## src/rtl/multiplicador_secuencial.sv

```systemverilog
// ----------------------------------------------------------------------------
// multiplicador_secuencial
//
// Sequential shift-add multiplier for the ALU datapath. One operation is in
// flight at a time; a request is accepted only while the FSM is idle. Signed
// operands are handled by multiplying magnitudes and negating the 2*WIDTH
// magnitude at the end when the operand signs differ.
//
// Ports:
//   CLK     in   1        system clock, rising edge
//   RST_N   in   1        asynchronous active-low reset
//   START   in   1        request, sampled only in IDLE
//   SIGNED  in   1        1 = two's-complement operands, sampled with START
//   A       in   WIDTH    multiplicand, sampled with START
//   B       in   WIDTH    multiplier, sampled with START
//   BUSY    out  1        high while iterating (CALC state)
//   DONE    out  1        one-cycle pulse, results valid
//   P       out  2*WIDTH  full product
//   M       out  WIDTH    truncated product P[WIDTH-1:0]
//   OF      out  1        product does not fit in WIDTH bits for the mode
//
// Timing: START sampled at edge k gives DONE high in the cycle after edge
// k+WIDTH+1, so one result every WIDTH+2 cycles when START is re-asserted
// during the DONE cycle.
// ----------------------------------------------------------------------------
module multiplicador_secuencial #(
    parameter int WIDTH = 6,
    parameter int CNT_W = $clog2(WIDTH + 1)
) (
    input  logic                 CLK,
    input  logic                 RST_N,
    input  logic                 START,
    input  logic                 SIGNED,
    input  logic [WIDTH-1:0]     A,
    input  logic [WIDTH-1:0]     B,
    output logic                 BUSY,
    output logic                 DONE,
    output logic [2*WIDTH-1:0]   P,
    output logic [WIDTH-1:0]     M,
    output logic                 OF
);

    localparam logic [1:0] ST_IDLE = 2'd0;
    localparam logic [1:0] ST_CALC = 2'd1;
    localparam logic [1:0] ST_FIN  = 2'd2;

    localparam logic [CNT_W-1:0] LAST_ITER = CNT_W'(WIDTH - 1);

    logic [1:0]           state;
    logic [WIDTH-1:0]     mcand;
    logic [2*WIDTH-1:0]   acc;
    logic [CNT_W-1:0]     count;
    logic                 neg;
    logic                 mode_signed;
    logic                 done_q;

    logic [WIDTH-1:0]     a_mag;
    logic [WIDTH-1:0]     b_mag;
    logic [WIDTH:0]       upper_sum;
    logic [2*WIDTH-1:0]   acc_next;
    logic [2*WIDTH-1:0]   product;
    logic [WIDTH:0]       sign_field;
    logic                 of_calc;

    // Operand magnitudes. The magnitude of the most negative value is
    // 2^(WIDTH-1), which still fits as an unsigned WIDTH-bit number, so the
    // plain two's-complement negation is exact for every input.
    always_comb begin
        a_mag = A;
        b_mag = B;
        if (SIGNED && A[WIDTH-1]) begin
            a_mag = -A;
        end
        if (SIGNED && B[WIDTH-1]) begin
            b_mag = -B;
        end
    end

    // One shift-add step. The multiplier lives in the low half of the
    // accumulator and is consumed from bit 0; the multiplicand is added into
    // the upper half with its carry kept, and the carry becomes the new MSB
    // after the right shift.
    always_comb begin
        upper_sum = {1'b0, acc[2*WIDTH-1:WIDTH]};
        if (acc[0]) begin
            upper_sum = {1'b0, acc[2*WIDTH-1:WIDTH]} + {1'b0, mcand};
        end
        acc_next = {upper_sum, acc[WIDTH-1:1]};
    end

    // Final product and overflow. In signed mode the result fits only when
    // the upper half plus the truncated sign bit are a pure sign extension.
    always_comb begin
        product = acc;
        if (neg) begin
            product = -acc;
        end
        sign_field = product[2*WIDTH-1:WIDTH-1];
        if (mode_signed) begin
            of_calc = !((sign_field == '0) || (sign_field == '1));
        end else begin
            of_calc = |product[2*WIDTH-1:WIDTH];
        end
    end

    // Control FSM and datapath registers. DONE and the result registers are
    // written on the edge that leaves FIN, so the pulse coincides with the
    // first cycle back in IDLE and a new START can be accepted right then.
    always_ff @(posedge CLK or negedge RST_N) begin
        if (!RST_N) begin
            state       <= ST_IDLE;
            mcand       <= '0;
            acc         <= '0;
            count       <= '0;
            neg         <= 1'b0;
            mode_signed <= 1'b0;
            done_q      <= 1'b0;
            P           <= '0;
            M           <= '0;
            OF          <= 1'b0;
        end else begin
            done_q <= 1'b0;
            case (state)
                ST_IDLE: begin
                    if (START) begin
                        mcand       <= a_mag;
                        acc         <= {{WIDTH{1'b0}}, b_mag};
                        neg         <= SIGNED & (A[WIDTH-1] ^ B[WIDTH-1]);
                        mode_signed <= SIGNED;
                        count       <= '0;
                        state       <= ST_CALC;
                    end
                end
                ST_CALC: begin
                    acc   <= acc_next;
                    count <= count + CNT_W'(1);
                    if (count == LAST_ITER) begin
                        state <= ST_FIN;
                    end
                end
                ST_FIN: begin
                    P      <= product;
                    M      <= product[WIDTH-1:0];
                    OF     <= of_calc;
                    done_q <= 1'b1;
                    state  <= ST_IDLE;
                end
                default: begin
                    state <= ST_IDLE;
                end
            endcase
        end
    end

    assign BUSY = (state == ST_CALC);
    assign DONE = done_q;

endmodule

```

## config.mk

```make
export PLATFORM = ihp-sg13g2
export DESIGN_NAME = multiplicador_secuencial
export DESIGN_NICKNAME = d
export VERILOG_FILES = /design/src/rtl/multiplicador_secuencial.sv
export SDC_FILE = /design/constraint.sdc
export NUM_CORES = 1
export LEC_CHECK = 0
export ABC_AREA = 1
export BUFFER_PORTS_ARGS = -buffer_cell sg13g2_buf_2
export CAP_MARGIN = 20
export CORE_MARGIN = 17
export CORE_UTILIZATION = 55
export DETAILED_ROUTE_END_ITERATION = 10
export GPL_ROUTABILITY_DRIVEN = 0
export PLACE_DENSITY = 0.85
export SYNTH_ARGS = -nofsm -noshare
export SYNTH_HDL_FRONTEND = slang
export SYNTH_SLANG_ARGS = --single-unit
```

## constraint.sdc

```tcl
create_clock -name CLK -period 2.5 [get_ports CLK]
set_input_delay 0.75 -clock CLK [delete_from_list [all_inputs] [get_ports CLK]]
set_output_delay 0.75 -clock CLK [all_outputs]
set_load 0.02 [all_outputs]
```

==> results of run 1 <==
[layout make-up]
class / instances / area [um^2]
sequential: 39 / 1910
clock buffer: 9 / 131
multi-input combinational: 202 / 1890
fill: 384 / 2610
inverter: 33 / 185
clock inverter: 1 / 5.44
timing repair buffer: 54 / 457
[state kept, by name, indices dropped and copies added (netlist names)]
signal       count
P               12
DONE             1
acc             12
mode_signed      1
neg              1
count            3
mcand            6
state            2
OF               1
[report_power, final]
part | total, mW | internal (mW) | switching [mW]
registers | 1.40 | 1.26 | 0.139
logic | 1.11 | 0.432 | 0.682
clock network | 0.269 | 0.133 | 0.136
[critical path: stages, from the launching register on]
cell and delay [ns]:
dfrbpq_1 0.20, buf_1 0.16, inv_1 0.08, nor2_2 0.10, buf_2 0.12
[metrics by stage]
step	util	hold slack, ns	total power [mW]	worst slack, ns
after global placement	0.618	0.276	2.48	0.772
after CTS	0.637	0.301	2.79	0.836
after global routing	0.637	0.312	2.98	0.745
final	0.637	0.297	2.78	0.859
after floorplan	-	0.265	2.27	0.994
after detailed placement	0.618	0.288	2.52	0.700
[cell families (layout without fill, tap and decap cells)]
group | Yosys count | in the layout | synth area share
AOI/OAI and AO/OA | 60 | 60 | 0.133
buffers and inverters | 47 | 97 | 0.0864
muxes | 4 | 4 | 0.0179
and+or+nand+nor | 116 | 116 | 0.227
xor gates and xnor gates | 22 | 22 | 0.0768
DFF | 39 | 39 | 0.459
[cells in the final DEF (no fill, tap or decap), types with 3 or more instances in the layout]
cell type and count:
mux2_1 3, inv_1 31, buf_1 18, nand2_1 48
inv_2 3, buf_2 36, xnor2_1 15, xor2_1 7
nand3_1 18, nand4_1 3, buf_4 9, o21ai_1 29
nor2_1 31, nor3_1 4, dfrbpq_1 39, a21oi_1 28
[layer usage]
metal | share of wire | vias up
Metal5 | 0 | -
Metal2 | 0.52 | 823
Metal3 | 0.45 | 36
Metal4 | 0.023 | 0
Metal1 | - | 1062
[final timing paths]
kind / from / endpoint / slack [ns] / cells after the start
max: state[0] / BUSY / 0.86 / 4
min: count[2] / count[2] / 0.30 / 1
max reg2reg: state[0] / mcand[0] / 1.06 / 10
min reg2reg: count[2] / count[2] / 0.30 / 1
max in group asynchronous: RST_N / acc[11] / 1.24 / 3
min in group asynchronous: RST_N / count[2] / 0.74 / 1
==> summary.txt, run 1 <==
Setup path
  • CP arrival: 0.89 ns
  • Startpoint Class: register
  • Worst EP required: 1.75 ns
  • CP Class: reg2out
  • Max FO, Critical Path: 7
  • CP endpoint kind: primary output

CTS
  • PostCTS Resize Cnt: 0
  • CTS tree: done
  • Longest Clk Path Bufs: 2
  • CTS root buffer: buf_4
  • Worst-path clk slew: ~0.04 ns
  • CTS Sinks: 39
  • Skew-Pair Late Insertion Delay: 0.22 ns
  • Setup Fix Bufs, Post-CTS: 0
  • Hold_buf cts: 0
  • H-tree levels: 3
  • TritonCTS buffer count: 9

Synth
  • Post-synth top area share: 0.459
  • Post-synthesis area per instance: 14.4 um^2
  • Syn Inst Count: 288
  • Mapped cell area: 4160 um^2
  • Yosys cell types: 26
  • Top post-synthesis cells by area: dfrbpq_1 (46%), nand2_1 (8.4%), o21ai_1 (6.3%)
  • Main synth FF type: dfrbpq_1
  • Post-synth top area cell: dfrbpq_1
  • Count leader, synth: nand2_1
  • Register area share after synthesis: 0.459
  • Synth top cells by count: nand2_1 (48), dfrbpq_1 (39), nor2_1 (31)
  • Post-Syn Nets: 304
  • Synth warn: 1
  • Number of synthesized register bits: 39

Cells and area
  • Synth-to-layout area growth: 10.1%
  • Fin cells: 338
  • Share of cells above drive strength 1: 0.163
  • Fin nets: 355
  • Inserted Diodes: 0
  • Post-Layout Inst Area: 4580 um^2

Run
  • Maxcap violations: 0

Route
  • Routed wl Metal4: between 150 and 200 um
  • 1st-iter DRT viols: 151
  • ANT nets after route: 0
  • Metal3 wire length: about 3000 um
  • Detailed Routing Iterations Pass 1: 4
  • Routed Metal2 length: 3520 um
  • DRC: 0
  • Drt total wl: around 6700 um
  • Vias: between 1500 and 2000
  • Vias per cell: 5.68
  • WL/cell: around 20 um

Placement
  • IO buf count: 36
  • Dpl cells: around 330
  • DP Wirelength: 5390 um
  • Cell Area, Placed: 4440 um^2

Outcome
  • Run status: finished clean

GRT
  • Initial antenna violation count: 0
  • Busiest grt layer: Metal2
  • Metal2 Usage GRT: 0.174
  • Gr ovfl total: 0
  • Largest net degree at the start of global routing: 9
  • Vias in the first global route: 1892
  • First-pass GRT wire length: 10900 um
  • Total track usage: 0.0679
  • Grt Metal4 use: 0
  • Grt Metal3 use: 0.106

Timing
  • Achievable frequency: 609 MHz
  • Min Tclk post-route: 1.64 ns
  • Measured slew at the worst slew-check pin: 0.266 ns
  • # setup viols final: 0
  • Max-fanout violation count: 0
  • Slew Limit Headroom: 0.894
  • Setup Skew: between 0.005 and 0.006 ns
  • RSZ-0062 raised after global routing: false
  • Final period utilization: 0.656
  • Max Slew Vio Count: 0
  • Final setup TNS: 0 ns
  • Final hold vios: 0

Floorplanning
  • Tap Count: 0
  • Core Rows: 22
  • Initial Util: 0.579
  • Die X: between 100 and 150 um
  • Die height: about 120 um
  • Area of the die: 14600 um^2
  • Core area: 7190 um^2
  • Top Ports: 37

Power and ir drop
  • PwrDens: between 600 and 700 nW/um^2
  • Leakage: 185 nW
  • Maximum vdd drop: 4.39 mV

Hold path
  • Hold crit path type: reg2reg
No activity file was read; power rests on OpenSTA's default activity.
==> run 2: changes to the inputs <==
clock period = 1.6 ns   (was 2.5 ns; I/O delays follow)
==> summary.txt, run 2 (synthesis results as in run 1) <==
Setup path
  • Worst EP required: 1.71 ns
  • Most frequent CP cell: nand2_1
  • R2R depth: 12
  • Startpoint Class: register
  • CP endpoint kind: register
  • R2r setup slk: 0.19 ns
  • Worst r2r src: acc[0]
  • CP Class: reg2reg
  • Max FO, Critical Path: 6
  • Origin of the worst setup path: acc[0]
  • FF-to-FF End: OF
  • Critical path cell sequence: nor2_2 > nand4_1 > nor3_2 > nand2_1 > nand3_1 > nand2_2 > nor2_1 > nand2_1 > nor2_1 > nand2_1 > nand3_1 > nand2_1
  • Critical path's slowest cell: dfrbpq_1
  • Worst Setup EP: OF
  • CP arrival: 1.52 ns
  • CP peak stage delay: 0.23 ns

Power and ir drop
  • Seq pwr share: 0.501
  • Maximum vdd drop: approximately 6.5 mV
  • Switching power: 1.51 mW
  • PwrDens: approximately 950 nW/um^2
  • Sw frac: 0.346
  • Clock share of power: 0.097
  • Internal: 2.85 mW
  • Pwr Total: 4.36 mW
  • Comb pwr share: 0.402
  • Leakage: 183 nW

Placement
  • DP Wirelength: approximately 5400 um
  • IO buf count: 36
  • Dpl cells: 328

Timing
  • Measured slew at the worst slew-check pin: 0.314 ns
  • Hold slack: 0.292 ns
  • Max-fanout violation count: 0
  • Final hold vios: 0
  • Setup Skew: 0.00254 ns
  • Slew Limit Headroom: 0.875
  • Final period utilization: 0.884
  • Min Tclk post-route: 1.41 ns
  • # setup viols final: 0
  • Max Slew Vio Count: 0
  • Achievable frequency: 707 MHz
  • Final setup TNS: 0 ns
  • RSZ-0062 raised after global routing: false

Route
  • ANT nets after route: 0
  • WL/cell: 19.8 um
  • 1st-iter DRT viols: 104
  • Detailed Routing Iterations Pass 1: 4
  • Vias: 1949
  • DRC: 0
  • Drt total wl: 6690 um
  • Vias per cell: 5.77

Run
  • Maxcap violations: 0

Floorplanning
  • Core area: 7190 um^2
  • Tap Count: 0
  • Area of the die: 14600 um^2
  • Initial Util: 0.579
  • Top Ports: 37
  • Core Rows: 22
  • Die X: approximately 120 um
  • Die height: approximately 120 um

CTS
  • CTS root buffer: buf_4
  • CTS tree: done
  • Longest Clk Path Bufs: 2
  • TritonCTS buffer count: 9
  • CTS Sinks: 39
  • Setup Fix Bufs, Post-CTS: 0
  • Skew-Pair Late Insertion Delay: 0.23 ns
  • Hold_buf cts: 0
  • Worst-path clk slew: 0.04 ns
  • PostCTS Resize Cnt: 0
  • H-tree levels: 3

GRT
  • Gr ovfl total: 0
  • First-pass GRT wire length: 11000 um
  • Largest net degree at the start of global routing: 9
  • Total track usage: 0.0677
  • Vias in the first global route: 1948
  • Initial antenna violation count: 0

Outcome
  • Run status: finished clean

Cells and area
  • Fillers: between 300 and 400
  • Commonest non-fill, non-tap cell in the layout: nand2_1
  • Leading registers by flop count: P: 12 flops, acc: 12 flops, mcand: 6 flops
  • Fin cells: between 300 and 400
  • Synth-to-layout area growth: 10.2%
  • Share of cells above drive strength 1: 0.172
  • Inserted Diodes: 0
  • Fin nets: 355
  • Most frequent cells in the layout: nand2_1 (48), dfrbpq_1 (39), buf_2 (39)

Hold path
  • Hold crit path type: reg2reg
## run 2: changes by cell type in the layout (fill, tap and decap cells not counted)
cell   change
buf_1      -3
buf_2      +3
## run 2: critical path: cells and delay by family, from the launching register on
family	cells	cell delay, ns
simple gates	12	1.07
flops	1	0.23
## run 2: power groups by stage
stage / Clock, mW / Sequential, mW / Combinational, mW
after floorplan: 0 / 2.24 / 1.31
after global placement: 0 / 2.19 / 1.69
after detailed placement: 0 / 2.20 / 1.74
after CTS: 0.434 / 2.19 / 1.75
after global routing: 0.478 / 2.23 / 1.97
final: 0.423 / 2.18 / 1.75
## run 2: how the worst min path moves through the flow
stage / from / to / cells after the start
floorplan: count[2] / count[2] / 1
global placement: count[2] / count[2] / 1
detailed placement: count[2] / count[2] / 1
CTS: count[2] / count[2] / 1
global route: count[2] / count[2] / 1
finish: count[2] / count[2] / 1
## run 2: area by class of cell
| type | count | area [um^2] | share of cell area |
|---|---|---|---|
| Sequential cell | 39 | 1910 | 0.417 |
| Multi-Input combinational cell | 202 | 1890 | 0.412 |
| Timing Repair Buffer | 54 | 463 | 0.101 |
| Inverter | 33 | 185 | 0.0404 |
| Clock buffer | 9 | 131 | 0.0285 |
| Clock inverter | 1 | 5.44 | 0.00119 |
## run 2: stage by stage
stage | utilization | instance area, um^2 | setup slack (ns)
after floorplan | - | 4160 | 0.364
after global placement | 0.619 | 4450 | 0.215
after detailed placement | 0.619 | 4450 | 0.170
after CTS | 0.638 | 4580 | 0.223
after global routing | 0.638 | 4580 | 0.0536
final | 0.638 | 4580 | 0.186
## run 2: routing by layer
layer	share of wire	routed length, um	vias up	GRT usage
Metal5	0	0	-	0
Metal2	0.52	3450	863	0.169
Metal1	-	-	1058	-
Metal3	0.47	3140	28	0.109
Metal4	0.016	106	0	0
==> run 3: changes to the inputs <==
ABC_AREA = 0   (was 1)
==> summary.txt, run 3 <==
CTS
  • CTS tree: done
  • CTS root buffer: buf_4
  • Setup Fix Bufs, Post-CTS: 0
  • Hold_buf cts: 0
  • Worst-path clk slew: 0.04 ns
  • CTS Sinks: 39
  • PostCTS Resize Cnt: 0
  • Skew-Pair Late Insertion Delay: 0.23 ns
  • H-tree levels: 3
  • TritonCTS buffer count: 9
  • Longest Clk Path Bufs: 2

Synth
  • Yosys cell types: 31
  • Post-synth top area share: 0.454
  • Post-synthesis area per instance: 15.7 um^2
  • Main synth FF type: dfrbpq_1
  • Count leader, synth: dfrbpq_1
  • Synth top cells by count: dfrbpq_1 (39), nand2_1 (37), o21ai_1 (37)
  • Syn Inst Count: 269
  • Mapped cell area: about 4200 um^2
  • Post-Syn Nets: 285
  • Register area share after synthesis: 0.454
  • Post-synth top area cell: dfrbpq_1
  • Top post-synthesis cells by area: dfrbpq_1 (45%), o21ai_1 (8.0%), nand2_1 (6.4%)
  • Number of synthesized register bits: 39
  • Synth warn: 1

Timing
  • Measured slew at the worst slew-check pin: 0.312 ns
  • Final setup TNS: 0 ns
  • Slew Limit Headroom: 0.876
  • Setup Skew: 0.00474 ns
  • Max-fanout violation count: 0
  • Min Tclk post-route: 1.43 ns
  • Worst Slack Setup Final: 0.169 ns
  • # setup viols final: 0
  • Achievable frequency: approximately 700 MHz
  • Final hold vios: 0
  • Final period utilization: 0.894
  • Max Slew Vio Count: 0
  • RSZ-0062 raised after global routing: false

Route
  • Top sig layer: Metal4
  • ANT nets after route: 0
  • DRC: 0
  • WL/cell: 22.0 um
  • Detailed Routing Iterations Pass 1: 6
  • Routed wl Metal4: 125 um
  • Routed Metal2 length: 3770 um
  • Vias per cell: 6.08
  • 1st-iter DRT viols: approximately 110
  • Drt total wl: 7000 um
  • Vias: 1940
  • Metal3 wire length: 3100 um

Setup path
  • Max FO, Critical Path: 7
  • CP arrival: 0.95 ns
  • Most frequent CP cell: inv_1
  • WP buf/inv: 3
  • Critical path cell sequence: inv_1 > nand2_2 > inv_1 > buf_2
  • Startpoint Class: register
  • CP endpoint kind: primary output
  • CP peak stage delay: 0.22 ns
  • Worst EP required: 1.12 ns
  • Family with the most delay on the worst path: buffers and inverters
  • CP Class: reg2out
  • Critical path's slowest cell: dfrbpq_1

GRT
  • Gr ovfl total: 0
  • Largest net degree at the start of global routing: 9
  • Total track usage: 0.0707
  • First-pass GRT wire length: 11700 um
  • Vias in the first global route: ~2000
  • Initial antenna violation count: 0

Cells and area
  • Fin nets: 336
  • Inserted Diodes: 0
  • Most frequent cells in the layout: dfrbpq_1 (39), buf_2 (39), o21ai_1 (37)
  • Share of cells above drive strength 1: 0.166
  • Leading registers by flop count: P: 12 flops, acc: 12 flops, mcand: 6 flops
  • Synth-to-layout area growth: 9.61%

Floorplanning
  • Die height: roughly 120 um
  • Tap Count: 0
  • Top Ports: 37
  • Die X: 122 um
  • Area of the die: between 10000 and 15000 um^2
  • Initial Util: 0.583
  • Core area: 7220 um^2
  • Core Rows: 22

Run
  • Maxcap violations: 0

Hold path
  • Hold crit path type: reg2reg

Power and ir drop
  • Maximum vdd drop: between 5 and 6 mV
  • PwrDens: 892 nW/um^2
  • Leakage: 184 nW

Placement
  • DP Wirelength: between 5000 and 6000 um
  • Post-place setup slack: 0.277 ns
  • IO buf count: 36

Outcome
  • Run status: finished clean
## run 3: kinds of logic (layout without fill, tap and decap cells)
family / after synthesis / after routing / share of synthesized area
flip-flops: 39 / 39 / 0.454
multiplexers: 4 / 4 / 0.0172
XOR/XNOR: 28 / 28 / 0.0965
AO/OA/AOI/OAI: 66 / 66 / 0.159
buffers and inverters: 35 / 85 / 0.0771
AND/OR/NAND/NOR: 97 / 97 / 0.197
## run 3: routing by layer
layer / track usage / up-vias
Metal5: 0 / -
Metal4: 0 / 0
Metal3: 0.113 / 30
Metal2: 0.177 / 868
Metal1: - / 1042
## run 3: power breakdown
group          switching, mW  internal [mW]  total (mW)
Combinational          0.862          0.676        1.54
Clock                  0.207          0.208       0.415
Sequential             0.257           1.91        2.16
## run 3: worst register-to-register path: stages (launching register included)
cell	delay, ns
dfrbpq_1	0.27
nand2_2	0.09
o21ai_1	0.20
a221oi_1	0.17
o21ai_1	0.19
nand3b_1	0.13
xor2_1	0.12
o21ai_1	0.08
## run 3: path summary, 6_finish.rpt
kind	from	endpoint	slack, ns	depth (start not counted)
max reg2reg	acc[6]	acc[9]	0.24	7
min reg2reg	P[8]	P[8]	0.29	2
max	state[1]	BUSY	0.17	4
min	P[8]	P[8]	0.29	2
max in group asynchronous	RST_N	mcand[0]	0.78	3
min in group asynchronous	RST_N	mode_signed	0.48	1
## run 3: layout make-up
cell class,instances,area [um^2]
fill,390,2610
multi-input combinational,195,1980
sequential,39,1910
timing repair buffer,61,513
clock buffer,9,131
inverter,14,76.2
clock inverter,1,5.44
## run 3: through the flow
stage | cells | util | power [mW] | hold WS [ns] | instance area (um^2)
after floorplan | 269 | - | 3.39 | 0.269 | 4210
after global placement | 309 | 0.620 | 3.64 | 0.273 | 4480
after detailed placement | 309 | 0.620 | 3.71 | 0.277 | 4480
after CTS | 319 | 0.638 | 4.13 | 0.287 | 4610
after global routing | 319 | 0.639 | 4.41 | 0.309 | 4620
final | 319 | 0.639 | 4.12 | 0.287 | 4620
